## src/rtl/mem_access_unit_pkg.sv

```systemverilog
// mem_access_unit_pkg: op codes, FSM states and alignment helper for the load/store unit.
package mem_access_unit_pkg;
  typedef enum logic [2:0] {
    OP_LB, OP_LH, OP_LW, OP_LBU, OP_LHU, OP_SB, OP_SH, OP_SW
  } op_e;
  typedef enum logic [1:0] {S_IDLE, S_ACCESS, S_WRITE, S_DONE} state_e;
  function automatic logic is_misaligned(op_e op, logic [1:0] lo);
    return ((op == OP_LH || op == OP_LHU || op == OP_SH) && lo[0]) ||
           ((op == OP_LW || op == OP_SW) && lo != 2'b00);
  endfunction
endpackage

```

## src/rtl/mem_lane_align.sv

```systemverilog
// mem_lane_align: little-endian lane extract/extend for loads and lane merge for sub-word stores.
module mem_lane_align
  import mem_access_unit_pkg::*;
(
  input  op_e         op,
  input  logic [1:0]  lo,
  input  logic [31:0] rd_word,
  input  logic [31:0] merge_word,
  input  logic [15:0] wdata,
  output logic [31:0] load_data,
  output logic [31:0] store_word
);
  logic [7:0]  b;
  logic [15:0] h;
  always_comb begin
    b = rd_word[8*lo +: 8];
    h = lo[1] ? rd_word[31:16] : rd_word[15:0];
    load_data = op == OP_LB  ? {{24{b[7]}}, b} :
                op == OP_LBU ? {24'h0, b} :
                op == OP_LH  ? {{16{h[15]}}, h} :
                op == OP_LHU ? {16'h0, h} : rd_word;
    store_word = merge_word;
    if (op == OP_SB) store_word[8*lo +: 8] = wdata[7:0];
    else store_word[16*lo[1] +: 16] = wdata;
  end
endmodule

```

## src/rtl/mem_access_unit.sv

```systemverilog
// mem_access_unit: byte-addressed load/store initiator onto a word-indexed memory, RMW for SB/SH.
// Define MEM_ALIGN_CHECK_EN to fault misaligned halfword/word accesses instead of ignoring low bits.
module mem_access_unit
  import mem_access_unit_pkg::*;
#(
  parameter int ADDR_W = 32,
  parameter int DATA_W = 32
) (
  input  logic              clk,
  input  logic              reset,
  input  logic              req_valid,
  output logic              req_ready,
  input  logic [2:0]        req_op,
  input  logic [ADDR_W-1:0] req_addr,
  input  logic [DATA_W-1:0] req_wdata,
  output logic              resp_valid,
  output logic [DATA_W-1:0] resp_rdata,
  output logic              resp_fault,
  output logic [ADDR_W-1:0] mem_access_addr,
  output logic [DATA_W-1:0] mem_write_data,
  output logic              mem_write_en,
  output logic              mem_read_en,
  input  logic [DATA_W-1:0] mem_read_data
);
  state_e            state_q, state_d;
  op_e               op_q, op_d;
  logic [ADDR_W-1:0] addr_q, addr_d;
  logic [DATA_W-1:0] wdata_q, wdata_d, merge_q, merge_d, rdata_q, rdata_d;
  logic              fault_q, fault_d;
  logic              misalign, is_sub, in_access, in_write;
  logic [DATA_W-1:0] load_data, store_word;

`ifdef MEM_ALIGN_CHECK_EN
  assign misalign = is_misaligned(op_e'(req_op), req_addr[1:0]);
`else
  assign misalign = 1'b0;
`endif

  assign is_sub    = op_q == OP_SB || op_q == OP_SH;
  assign in_access = state_q == S_ACCESS;
  assign in_write  = state_q == S_WRITE;

  mem_lane_align u_align (
    .op         (op_q),
    .lo         (addr_q[1:0]),
    .rd_word    (mem_read_data),
    .merge_word (merge_q),
    .wdata      (wdata_q[15:0]),
    .load_data  (load_data),
    .store_word (store_word)
  );

  always_comb begin
    state_d = state_q;
    op_d    = op_q;
    addr_d  = addr_q;
    wdata_d = wdata_q;
    merge_d = merge_q;
    rdata_d = rdata_q;
    fault_d = fault_q;
    case (state_q)
      S_IDLE: if (req_valid) begin
        state_d = misalign ? S_DONE : S_ACCESS;
        op_d    = op_e'(req_op);
        addr_d  = req_addr;
        wdata_d = req_wdata;
        rdata_d = '0;
        fault_d = misalign;
      end
      S_ACCESS: begin
        state_d = is_sub ? S_WRITE : S_DONE;
        if (is_sub) merge_d = mem_read_data;
        else if (op_q != OP_SW) rdata_d = load_data;
      end
      S_WRITE: state_d = S_DONE;
      S_DONE: begin
        state_d = S_IDLE;
        fault_d = 1'b0;
      end
    endcase
  end

  always_ff @(posedge clk) begin
    if (reset) begin
      state_q <= S_IDLE;
      op_q    <= OP_LB;
      addr_q  <= '0;
      wdata_q <= '0;
      merge_q <= '0;
      rdata_q <= '0;
      fault_q <= 1'b0;
    end else begin
      state_q <= state_d;
      op_q    <= op_d;
      addr_q  <= addr_d;
      wdata_q <= wdata_d;
      merge_q <= merge_d;
      rdata_q <= rdata_d;
      fault_q <= fault_d;
    end
  end

  assign req_ready       = state_q == S_IDLE;
  assign resp_valid      = state_q == S_DONE;
  assign resp_rdata      = rdata_q;
  assign resp_fault      = fault_q;
  assign mem_access_addr = (in_access || in_write) ? {2'b00, addr_q[ADDR_W-1:2]} : '0;
  // Strobes gated by reset so an interrupted RMW never reaches memory.
  assign mem_read_en     = !reset && in_access && op_q != OP_SW;
  assign mem_write_en    = !reset && ((in_access && op_q == OP_SW) || in_write);
  assign mem_write_data  = in_write ? store_word : (in_access && op_q == OP_SW) ? wdata_q : '0;
endmodule
```

## config.mk

```make
export PLATFORM = ihp-sg13g2
export DESIGN_NAME = mem_access_unit
export DESIGN_NICKNAME = d
export VERILOG_FILES = /design/src/rtl/mem_access_unit_pkg.sv /design/src/rtl/mem_lane_align.sv /design/src/rtl/mem_access_unit.sv
export SDC_FILE = /design/constraint.sdc
export NUM_CORES = 1
export LEC_CHECK = 0
export ABC_AREA = 0
export BUFFER_PORTS_ARGS = -buffer_cell sg13g2_buf_2
export CAP_MARGIN = 20
export CORE_UTILIZATION = 60
export DETAILED_ROUTE_END_ITERATION = 16
export PLACE_DENSITY = 0.85
export SYNTH_ARGS = -nofsm -noshare
export SYNTH_HDL_FRONTEND = slang
export SYNTH_HIERARCHICAL = 1
export SYNTH_SLANG_ARGS = --single-unit
```

## constraint.sdc

```tcl
create_clock -name clk -period 2.5 [get_ports clk]
set_input_delay 0.75 -clock clk [delete_from_list [all_inputs] [get_ports clk]]
set_output_delay 0.75 -clock clk [all_outputs]
set_load 0.02 [all_outputs]
```

After elaboration in Yosys (flattened, before gate mapping). Cells that the tools add are included.

$add $sub $neg: 2. $mul: 0. Divide/modulo/power cells: 0. Order comparisons: 0. Equality and inequality tests: 13. Shift-type cells: 5. Mux-type cells: 20. Bitwise logic cells: 0. Reduce and logical (&&, ||, !) cells: 16.

Operators with widths (count): 32-bit two-way mux (10); 5-bit negation with 34-bit output (2); 32-bit bitwise mux (2); 32-bit case mux with 2 select lines (1); 16-bit by 34-bit variable shift with 32-bit output (first input constant) (1); 8-bit by 34-bit variable shift with 32-bit output (first input constant) (1); 16-bit by 34-bit indexed part select with 32-bit output (1); 8-bit by 34-bit indexed part select with 32-bit output (1); 32-bit by 6-bit indexed part select with 8-bit output (1); 30-bit two-way mux (1); 16-bit two-way mux (1); 3-bit == test (second input constant) (4); 2-bit case mux with 4 select lines (1); 2-bit AND reduction (3); 2-bit == test (second input constant) (2); 1-bit logical AND (4); 2-bit != test (second input constant) (2); 4-bit AND reduction (1); 2-bit nonzero test (2); 3-bit by 1-bit == test with 1-bit output (second input constant) (1); 3-bit by 2-bit == test with 1-bit output (second input constant) (1); 3-bit zero test (1); 1-bit logical OR (3); 3-bit != test (second input constant) (1); other kinds (7) (8).

Register bits after elaboration: 134. Latch bits: 0. Memory bits (writable): 0. Memory bits (read-only): 0. Input bits: 102. Output and inout port bits: 101. Logic and storage cells: 63. Memories: 0.

Depth between registers and ports, before layout. Gate-level depths: netlist of the first run.

Depth after elaboration: 8. Mapped depth: 10. Gate-level depth less buffers: 7.

Cells and area by module. The synthesis of the first run kept the hierarchy.

Modules (own cells, without submodules): mem_access_unit (times used 1, cells an instance 758, area an instance 12851.4 um2, seq. area each 6515.5 um2); mem_lane_align (times used 1, cells an instance 205, area an instance 2325.1 um2, seq. area each 0.0 um2).

Worst setup path after synthesis of the first run. OpenSTA, ideal clock, no wires.

Path kind: input -> output. Start point: in reset. End point: out mem_write_en. Arrival time: 1.365 ns. Required time: 1.750 ns. Slack: 0.385 ns. Stages on the path: 5. Path buffers: 4. Cells stage by stage: buf_2 > buf_2 > buf_2 > buf_1 > nor2b_1.

Cells in the longest elaborated chain, start to end: 2.

RTL lines: start: declaration (RTL line mem_access_unit.sv:10) `input logic reset,`; 1-bit zero test (RTL line mem_access_unit.sv:110) `assign mem_write_en = !reset && ((in_access && op_q == OP_SW) || in_write);`; 1-bit logical AND (RTL line mem_access_unit.sv:110); end: declaration (RTL line mem_access_unit.sv:21) `output logic mem_write_en,`.

Every way passes these cells.

Worst setup path after layout of the first run.
Start point: reg op_q[1]. End point: out mem_write_data[16].

Cells in the longest elaborated chain, start to end: 4. Elaborated cells between the ends (all ways): 6. Those cells by class: eq/ne: 2; mux: 3; reduce/logical: 1.

RTL lines: start: declaration (RTL line mem_access_unit.sv:26) `op_e op_q, op_d;`; start signal: assignment (RTL line mem_access_unit.sv:94) `op_q <= op_d;`; 3-bit == test (RTL line mem_access_unit.sv:111) `assign mem_write_data = in_write ? store_word : (in_access && op_q == OP_SW) ? wdata_q : '0;`; 1-bit logical AND (RTL line mem_access_unit.sv:111); 32-bit two-way mux (RTL line mem_access_unit.sv:111); 32-bit two-way mux * (RTL line mem_access_unit.sv:111); end: declaration (RTL line mem_access_unit.sv:20) `output logic [DATA_W-1:0] mem_write_data,`.

Mark *: on every way between the ends. The rest lies on a longest branch, timed or not.

==> results.md, run 1 <==
- The run finished, with violations left.
- The checks that failed: fanout limit.
- Across the run, the number of max-cap violations was 0.
- The number of nets at the end of the flow is 1487.
- The routed design has 36500 um of wire.
- The last weighted congestion value of the routability-driven placer is 0.557.
- Setup violations remaining at the end of the flow were counted as 0.
- The number of distinct library cells after synthesis is 30.
- The area of the multi-input gates is 7380 um^2.
- The post-detailed-route count of antenna-violating nets is 0.
- The number of remaining DRC errors is 0.
- The number of max-fanout violations in the final report was 1.
- For the worst setup path, the data arrival time is 1660 ps.
- The number of global-route vias before repair is 8192.
- The floorplan step set the die height to 194 um.
- The layer carrying the most global-route usage is Metal2.
- 0 antenna diodes ended up in the layout.
- Clock-pin slew was measured on the worst setup and hold paths at 20 ps.
- The delay contributed by the slowest stage of the critical path is 240 ps.
- The startpoint of the lowest-slack register-to-register path is addr_q[1].
- Timing would allow up to 414 MHz.
- The first global-routing pass estimated 55200 um of wire.
- TritonCTS built the clock tree.
- The cell area that synthesis handed to floorplanning was 15200 um^2.
- In this run the worst hold path is classified as reg2reg.
- The tree built by TritonCTS fans out to 133 sinks.
- In this design, the critical path's most frequently occurring cell is buf_1.
- STA puts the critical path data required time at 1750 ps.
- The die covers 37700 um^2.
- The final critical-path required period is 2410 ps.
- Dividing the final minimum period by the clock period gives 0.966.
- The placement row count is 41.
- The critical path goes through buf_1 -> nand3_1 -> nor2_2 -> buf_4 -> buf_1 -> a21o_1 -> buf_2.
- The placed wire-length estimate is 28600 um.
- For this run, global-route usage on Metal3 was measured as 0.182.
- Buffers inserted during clock tree synthesis total 49.
- STA classifies the critical path startpoint as a flip-flop.
- The clock tree root driver cell is buf_8.
- The tightest hold path in the finished design has a slack of 302 ps.
- Measured along the x axis, the die boundary spans 194 um.
- The sequential cell area in the final layout is 6520 um^2.
- Of the total power, registers draw 0.465.
- The final worst clock skew is 7.44 ps.
- The number of antenna violations at the first check in global routing is 0.
- The starting DRC count in detailed routing is 619.
- The area growth from synthesis to layout is 28.7%.
- The number of tapcells is 0.
- The share of the Yosys chip area taken by registers is 0.429.
- The all-layer global routing usage is 0.128.
- The static leakage power is 455 nW.
- The max-slew violation count is 0.
- In the post-route analysis, the smallest setup slack over all paths is 85.9 ps.
- The source of the worst hold timing path is addr_q[29].
- After technology mapping, the gate count stands at 963.
- The warning count from the yosys run is 4.
- Entering global routing, the biggest net connects 17 pins.
- The number of failing hold endpoints at the final stage is 0.
- The kind of end point of the critical path is an output port.
- The core footprint is 24500 um^2.
- For the pin with the worst max-slew slack, the measured transition is 428 ps.
- Along the worst path, the maximum fanout reaches 8.
- The design draws 0.00665 W.
- The share of total power dissipated in the clock network is 0.405.
- The number of buffers added on ports is 199.
- The highest-delay cell along the critical path is dfrbpq_1.
- CTS built an H-tree with a depth of 5.
- The per-cell via count in the routed design is 5.89.
- The net switching share of the total power is 0.203.
- In this run the power density over the cells is 341 nW/um^2.
- The synthesized design contains 133 register bits.
- The utilization of the core after routing is 0.795.
- The wire length per cell after detailed routing is 26.3 um.
- The critical path's top delay family is buffers and inverters.
- The fraction of layout instances using a drive strength above 1 is 0.188.
- The clock passes through at most 3 buffers.
- The launching instance or port of the critical path is op_q[1].
- The total via count in the routed design is 8170.
- Pin placement for this block handled 203 I/O pins.
- After synthesis, the mean cell area works out to 15.8 um^2.
- Together, buffers and inverters on the worst path number 4.
- The net switching power is 0.00135 W.
- The setup slack at placement is 394 ps.
- The initial standard-cell utilization of the core is 0.618.
- The worst-case IR drop observed on VDD is 4.08 mV.
- Headroom to the max-slew limit came out at 0.829.
- The internal portion of the total power is 0.00530 W.
- The worst setup path category is reg2out.
- The fraction of power consumed by combinational cells is 0.131.
- The clock network latency to the later pin of the worst-skew pair is 370 ps.
- Summed over all failing endpoints, the final setup total negative slack is 0 ps.
- The residual overflow from global routing is 0.
- The number of iterations in the first detailed-routing pass is 6.
- The routing usage on Metal2 is 0.339.
- After filler insertion, the fill cell instance count of the layout stands at 1021.
- The Metal4 capacity usage during global routing is 0.00674.
sequential cells by signal, summed over array words and instances (netlist names):
register    cells
state_q         2
wdata_q        32
resp_rdata     32
op_q            3
addr_q         32
merge_q        32
layout make-up:
type | instances | share of cell area
multi-input combinational | 676 | 0.378
tie | 136 | 0.0505
clock inverter | 5 | 0.00139
sequential | 133 | 0.334
inverter | 55 | 0.0154
clock buffer | 49 | 0.0770
timing repair buffer | 334 | 0.144
cell families after synthesis:
logic type | share of synthesized area
AO/OA/AOI/OAI | 0.138
buffers and inverters | 0.0840
AND/OR/NAND/NOR | 0.213
flip-flops | 0.429
multiplexers | 0.132
XOR/XNOR | 0.00191
other | 0.000956
worst reg2reg max path, stage delays in order (launching register included):
cell and delay [ps]:
dfrbpq_1 220, buf_1 170, buf_1 210, nand3_1 410, mux2_1 220, mux2_1 100, inv_1 30, nor3_1 180
mux2_1 140
stage by stage:
stage	instances	instance area, um^2
finish	1388	19500
global route	1388	19500
CTS	1382	19500
detailed placement	1328	17900
global placement	1328	17900
floorplan	1097	16200
synthesized netlist by cell type:
cell      number  share of area
dfrbpq_1     133           0.43
nand2_1       34          0.016
a22oi_1       25          0.018
and2_1        75          0.045
buf_4          6         0.0057
mux4_1         8          0.020
tielo          1        0.00048
nor3_1        33          0.020
xor2_1         1        0.00096
nor2_1         2        0.00096
a221oi_1       2         0.0019
buf_2         26          0.016
a21o_1        34          0.028
nor2_2         1        0.00072
inv_2          1        0.00048
nor2b_1      103          0.062
buf_8         11          0.017
nand3b_1       2         0.0017
nand2b_1      19          0.011
nor3_2         2         0.0022
or2_1         10         0.0060
nand2b_2       1        0.00096
buf_1         54          0.026
xnor2_1        1        0.00096
inv_1         54          0.019
tiehi          1        0.00048
a21oi_1       70          0.042
mux2_1        94           0.11
nand3_1       78          0.047
o21ai_1       81          0.048
repair_timing:
| action | 4_1_cts | 5_1_grt |
|---|---|---|
| hold buffers | 0 | 0 |
| endpoints found under the hold margin | 0 | 0 |
| setup endpoints to repair | 0 | 32 |
| resized for setup | 0 | 6 |
| setup buffers | 0 | 6 |
power groups by stage:
stage	Clock [W]	Combinational, W	Sequential (W)
after floorplan	0	0.000611	0.00310
after CTS	0.00270	0.000851	0.00309
after global routing	0.00281	0.000946	0.00310
after detailed placement	0	0.000842	0.00311
after global placement	0	0.000826	0.00311
final	0.00269	0.000869	0.00309
routing by layer:
layer,wire length (um),vias to the layer above
Metal1,-,4097
Metal2,19500,3720
Metal3,14600,353
Metal5,0,-
Metal4,2410,0
path summary, 6_finish.rpt:
| kind | end | slack, ps | depth (start not counted) |
|---|---|---|---|
| min reg2reg | addr_q[29] | 300 | 2 |
| max reg2reg | resp_rdata[6] | 710 | 8 |
| min | addr_q[29] | 300 | 2 |
| max | mem_write_data[16] | 90 | 7 |
layout by cell type, fill, tap and decap left out, drive strengths merged, types with 2 or more instances in the layout:
cell type,n
a21oi,70
nand3b,2
a221oi,2
nor2b,103
tiehi,133
o21ai,81
mux2,94
inv,60
nor3,35
mux4,8
tielo,3
nor2,3
a22oi,25
or2,10
dfrbpq,133
nand2b,20
and2,75
nand3,78
a21o,34
nand2,34
buf,383
Note: power is estimated with default switching activity, not from simulation.
==> inputs of run 2 (changes only) <==
PLACE_DENSITY = 0.94   (was 0.85)
==> results.md, run 2 (same netlist as run 1, synthesis figures left out) <==
- Status: finished, violations left (unchanged).
- Violations in the final reports: fanout limit (unchanged).
- The slew at the pin closest to its max-slew limit came to 520 ps (was 428 ps).
- The setup slack at placement was 411 ps (was 394 ps).
- Cell-by-cell listing of the critical path: nor2b_2 -> nand3_1 -> and2_1 -> mux2_1 -> and2_1 -> a21o_1 -> buf_2 (was buf_1 -> nand3_1 -> nor2_2 -> buf_4 -> buf_1 -> a21o_1 -> buf_2).
- The buffers plus inverters on the worst setup path came to 1 (was 4).
- The register clock-pin slew on the reported worst setup and hold paths is 20 ps (about the same).
- The number of nets at the end of the flow came to 1476 (was 1487).
- The kind of launch point of the worst setup path is a flip-flop (unchanged).
- The starting DRC count in detailed routing was 913 (was 619).
- The total power divided by cell area is 345 nW/um^2 (was 341 nW/um^2).
- The maximum buffer depth of the clock tree is 3 (unchanged).
- The final worst clock skew was 7.51 ps (was 7.44 ps).
- The top-level I/O count came to 203 (unchanged).
- The number of buffers created by CTS is 49 (unchanged).
- The all-layer global routing usage is 0.139 (was 0.128).
- The residual overflow from global routing is 0 (unchanged).
- The largest voltage drop on the vdd net is 5.27 mV (was 4.08 mV).
- The overall die height was 194 um (unchanged).
- The maximum achievable frequency is 407 MHz (was 414 MHz).
- The count of hold-fix buffers inserted at cts is 0 (unchanged).
- The critical path's top delay family is simple AND/OR/NAND/NOR gates (was buffers and inverters).
- The core footprint is 24500 um^2 (unchanged).
- The total via count in the routed design was 8779 (was 8170).
- The placement row count is 41 (unchanged).
- The arrival time reported for the critical path endpoint was 1700 ps (was 1660 ps).
- The pin count of the biggest net entering global routing is 17 (unchanged).
- The number of buffers added on ports is 199 (unchanged).
- The max-slew headroom at the worst pin is 0.792 (was 0.829).
- The global-route wire length before repair came to 59400 um (was 55200 um).
- The final wirelength is 40800 um (was 36500 um).
- The count of maximum capacitance violations is 0 (unchanged).
- The clock network latency to the later pin of the worst-skew pair is 370 ps (about the same).
- The CTS tree is done (unchanged).
- The fraction of layout instances using a drive strength above 1 came to 0.192 (was 0.188).
- The max-slew violation count is 0 (unchanged).
- The total setup violations reported at the end of the flow is 0 (unchanged).
- The worst setup slack after layout came to 45.8 ps (was 85.9 ps).
- The maximum level of the CTS H-tree is 5 (unchanged).
- The placed wire-length estimate was 29100 um (was 28600 um).
- The type of the tightest min-delay check is reg2reg (unchanged).
- The wire length per cell after detailed routing is 29.6 um (was 26.3 um).
- The commonest non-fill, non-tap cell in the layout is buf_2 (unchanged).
- The count of clock tree sinks was 133 (unchanged).
- The area added between synthesis and finish is 28.3% (was 28.7%).
- The final critical-path required period is 2450 ps (was 2410 ps).
- The highest-delay cell along the critical path is and2_1 (was dfrbpq_1).
- The delay contributed by the slowest stage of the critical path is 260 ps (was 240 ps).
- The per-cell via count in the routed design came to 6.38 (was 5.89).
- The period utilization came to 0.982 (was 0.966).
- The placed instance count is 1318 (was 1328).
- The number of standard cells in the final layout excluding fillers is 1377 (was 1388).
- The layout filler cell count was 909 (was 1021).
- The number of antenna violations at the first check in global routing came to 0 (unchanged).
- The number of max-fanout violations in the final report is 1 (unchanged).
- The number of iterations in the first detailed-routing pass came to 5 (was 6).
- Most frequent cells in the layout: buf_2, tiehi, dfrbpq_1 (was buf_2, dfrbpq_1, tiehi).
- The initial standard-cell utilization of the core is 0.618 (unchanged).
- The highest fanout seen on the critical path is 8 (unchanged).
- The die footprint is 37700 um^2 (unchanged).
- The number of tapcells is 0 (unchanged).
- The most frequent cell on the critical path is and2_1 (was buf_1).
- The number of global-route vias before repair is 8587 (was 8192).
- The required arrival time at the worst endpoint is 1750 ps (about the same).
- The setup TNS after final layout is 0 ps (unchanged).
- The clock tree root driver cell is buf_8 (unchanged).
- The static leakage power came to 482 nW (was 455 nW).
- The post-detailed-route count of antenna-violating nets is 0 (unchanged).
- The worst setup path category is reg2out (unchanged).
- The last weighted congestion value of the routability-driven placer is 0.583 (was 0.557).
- The die width is 194 um (unchanged).
- The number of failing hold endpoints at the final stage is 0 (unchanged).
- The kind of end point of the critical path is an output port (unchanged).
- The number of remaining DRC errors is 0 (unchanged).
- The antenna cell count is 0 (unchanged).
run 2: cell count changes in the layout (fill, tap and decap cells not counted), sizes merged:
cell | before | now
buf | 383 | 372
run 2: report_power, final:
part	switching (W)	internal, W
logic	0.000533	0.000364
registers	0.0000597	0.00303
clock network	0.000820	0.00190
run 2: repair_timing:
action / 4_1_cts / 5_1_grt
setup buffers: 1 / 4
endpoints found under the setup margin: 12 / 32
pin swaps: 1 / 4
resized for setup: 2 / 6
cloned: 0 / 0
run 2: routing by layer:
| layer | global-route usage | vias up | wire length, um |
|---|---|---|---|
| Metal2 | 0.353 | 4005 | 20100 |
| Metal1 | - | 4074 | - |
| Metal3 | 0.199 | 675 | 16000 |
| Metal5 | 0 | - | 113 |
| Metal4 | 0.0235 | 25 | 4570 |
run 2: layout make-up:
class | count | area [um^2] | share of cell area
clock inverters | 5 | 27.2 | 0.00140
tie cells | 136 | 987 | 0.0507
clock buffers | 49 | 1500 | 0.0773
inverters | 55 | 301 | 0.0155
multi-input cells | 676 | 7380 | 0.379
repair buffers | 323 | 2750 | 0.141
flip-flops and latches | 133 | 6520 | 0.335
run 2: path summary, 6_finish.rpt:
kind,start,end,slack [ps],cells past startpoint
setup / recovery,op_q[0],mem_write_data[7],50,7
hold / removal,addr_q[12],addr_q[12],310,2
setup reg to reg,op_q[2],resp_rdata[1],500,8
hold reg to reg,addr_q[12],addr_q[12],310,2
run 2: metrics by stage:
stage	power (W)	hold slack [ps]	instance area, um^2	utilization
floorplan	0.00372	282	16200	-
global placement	0.00392	294	17900	0.727
detailed placement	0.00395	301	17900	0.727
CTS	0.00666	308	19400	0.790
global route	0.00689	328	19500	0.793
finish	0.00671	308	19500	0.793
run 2: worst min-delay path, stage by stage, from the launching register on:
cell and delay [ps]:
dfrbpq_1 170, o21ai_1 40, a21oi_1 60
==> inputs of run 3 (changes only) <==
CORE_ASPECT_RATIO = 0.75   (was not set)
==> results.md, run 3 (same netlist as run 1, synthesis figures left out) <==
- The net switching share of the total power is 0.215 (was 0.210).
- The final critical-path required period was 2440 ps (was 2450 ps).
- The arrival time reported for the critical path endpoint is 1690 ps (was 1700 ps).
- The post-detailed-route count of antenna-violating nets is 0 (unchanged).
- The global-route wire length before repair is 64900 um (was 59400 um).
- The number of standard cells in the final layout excluding fillers is 1385 (was 1377).
- The number of iterations in the first detailed-routing pass is 5 (unchanged).
- The all-layer global routing usage is 0.153 (was 0.139).
- The cell area after layout is 19500 um^2 (about the same).
- The area added between synthesis and finish was 28.6% (was 28.3%).
- The antenna cell count came to 0 (unchanged).
- The count of maximum capacitance violations is 0 (unchanged).
- The count of clock tree sinks was 133 (unchanged).
- The count of hold-fix buffers inserted at cts is 0 (unchanged).
- The maximum buffer depth of the clock tree is 3 (unchanged).
- The clock tree root driver cell is buf_8 (unchanged).
- The highest routed metal layer is Metal5 (unchanged).
- The period utilization is 0.976 (was 0.982).
- The static leakage power was 508 nW (was 482 nW).
- The highest fanout seen on the critical path is 8 (unchanged).
- The number of tapcells came to 0 (unchanged).
- The part of the total power dissipated in sequential elements was 0.459 (was 0.461).
- The core footprint is 25000 um^2 (was 24500 um^2).
- The max-slew violation count is 0 (unchanged).
- The utilization of the core after routing is 0.782 (was 0.793).
- The overall die height is 173 um (was 194 um).
- The top-level I/O count is 203 (unchanged).
- The CTS tree was done (unchanged).
- The placement row count was 36 (was 41).
- The amount of wire on Metal3 after detailed routing is 17400 um (was 16000 um).
- The die width is 219 um (was 194 um).
- The total via count in the routed design was 9005 (was 8779).
- The number of buffers created by CTS is 49 (unchanged).
- The number of remaining DRC errors is 0 (unchanged).
- The wire length per cell after detailed routing is 31.6 um (was 29.6 um).
- The final wirelength came to 43800 um (was 40800 um).
- The initial standard-cell utilization of the core is 0.608 (was 0.618).
- The residual overflow from global routing is 0 (unchanged).
- The die footprint came to 37800 um^2 (was 37700 um^2).
- The placed wire-length estimate came to 30300 um (was 29100 um).
- The worst hold slack is 305 ps (was 308 ps).
- The max-slew headroom at the worst pin was 0.813 (was 0.792).
- The internal power is 0.00530 W (about the same).
- The per-cell via count in the routed design is 6.50 (was 6.38).
- The number of global-route vias before repair is 8840 (was 8587).
- The starting DRC count in detailed routing came to 1249 (was 913).
- The routed length on Metal2 is 20200 um (was 20100 um).
- The slew at the pin closest to its max-slew limit is 469 ps (was 520 ps).
- The number of nets at the end of the flow is 1484 (was 1476).
- The total setup violations reported at the end of the flow was 0 (unchanged).
- The clock network latency to the later pin of the worst-skew pair is 370 ps (about the same).
- The number of buffers added on ports is 199 (unchanged).
- The required arrival time at the worst endpoint is 1750 ps (about the same).
- The last weighted congestion value of the routability-driven placer is 0.577 (was 0.583).
- The commonest non-fill, non-tap cell in the layout is buf_2 (unchanged).
- The post-detailed-placement cell area is 17900 um^2 (about the same).
- The final worst clock skew is 7.76 ps (was 7.51 ps).
- The kind of launch point of the worst setup path is a flip-flop (unchanged).
- The worst setup path category is reg2out (unchanged).
- The share of total power in the clock network is 0.405 (about the same).
- The maximum achievable frequency was 410 MHz (was 407 MHz).
- The kind of end point of the critical path is an output port (unchanged).
- The pin count of the biggest net entering global routing is 17 (unchanged).
- The source of the worst hold timing path is addr_q[19] (was addr_q[12]).
- The maximum level of the CTS H-tree is 5 (unchanged).
- The startpoint of the lowest-slack register-to-register path is op_q[0] (was op_q[2]).
- The layout filler cell count is 909 (unchanged).
- The type of the tightest min-delay check is reg2reg (unchanged).
- The Metal4 wire length was 6020 um (was 4570 um).
- The net switching power was 0.00145 W (was 0.00141 W).
- The fraction of layout instances using a drive strength above 1 came to 0.192 (about the same).
- The number of failing hold endpoints at the final stage is 0 (unchanged).
- The fraction of power consumed by combinational cells is 0.137 (was 0.134).
- The largest voltage drop on the vdd net is 3.53 mV (was 5.27 mV).
- The register clock-pin slew on the reported worst setup and hold paths is 20 ps (about the same).
- The launching instance or port of the critical path was op_q[2] (was op_q[0]).
- The total power divided by cell area is 346 nW/um^2 (was 345 nW/um^2).
- Violations in the final reports: fanout limit (unchanged).
- The placed instance count is 1324 (was 1318).
- Setup repair after global routing could not meet its margin everywhere.
- The number of max-fanout violations in the final report is 1 (unchanged).
- Status: finished, violations left (unchanged).
- Most frequent cells in the layout: buf_2, tiehi, dfrbpq_1 (unchanged).
- The number of antenna violations at the first check in global routing is 0 (unchanged).
## run 3: cell types whose count changed in the layout (fill, tap and decap cells not counted), sizes merged
cell,before,now
buf,372,380
## run 3: through the flow
stage	setup slack, ps	setup TNS (ps)	total power [W]
6_report	61.0	0	0.00675
3_3_place_gp	459	0	0.00393
3_5_place_dp	335	0	0.00397
2_1_floorplan	385	0	0.00372
4_1_cts	18.3	0	0.00671
5_1_grt	-9.25	-15.9	0.00693
## run 3: final cells by class
| class | count | area (um^2) | share of cell area |
|---|---|---|---|
| Timing Repair Buffer | 331 | 2790 | 0.143 |
| Inverter | 55 | 301 | 0.0154 |
| Multi-Input combinational cell | 676 | 7380 | 0.378 |
| Tie cell | 136 | 987 | 0.0506 |
| Clock inverter | 5 | 27.2 | 0.00139 |
| Sequential cell | 133 | 6520 | 0.334 |
| Clock buffer | 49 | 1500 | 0.0771 |
## run 3: power by group through the flow
stage / registers, W / clock network (W) / logic, W
6_report: 0.00310 / 0.00273 / 0.000923
5_1_grt: 0.00310 / 0.00283 / 0.000989
4_1_cts: 0.00309 / 0.00272 / 0.000891
3_5_place_dp: 0.00311 / 0 / 0.000853
3_3_place_gp: 0.00311 / 0 / 0.000825
2_1_floorplan: 0.00310 / 0 / 0.000611
## run 3: routing by layer
| layer | GRT usage | up-vias |
|---|---|---|
| Metal5 | 0 | - |
| Metal4 | 0.0368 | 41 |
| Metal3 | 0.212 | 796 |
| Metal2 | 0.391 | 4076 |
| Metal1 | - | 4092 |
## run 3: worst paths after layout
path                                            to  slack (ps)  cells past startpoint
worst max-delay path            mem_write_data[29]          60                      8
worst max register to register       resp_rdata[6]         490                      8
worst min-delay path                    addr_q[19]         310                      2
worst min register to register          addr_q[19]         310                      2
## run 3: what timing repair did
item | in CTS | in global routing
resized for setup | 5 | 7
setup buffers | 6 | 1
pin swaps | 4 | 4
setup endpoints to repair | 26 | 30
## run 3: critical path, stage by stage, from the launching register on
cell and delay, ps:
dfrbpq_2 230, buf_4 140, nand3_1 150, buf_4 150, o21ai_1 190, a22oi_1 140
and2_1 110, a21o_1 120, buf_2 100
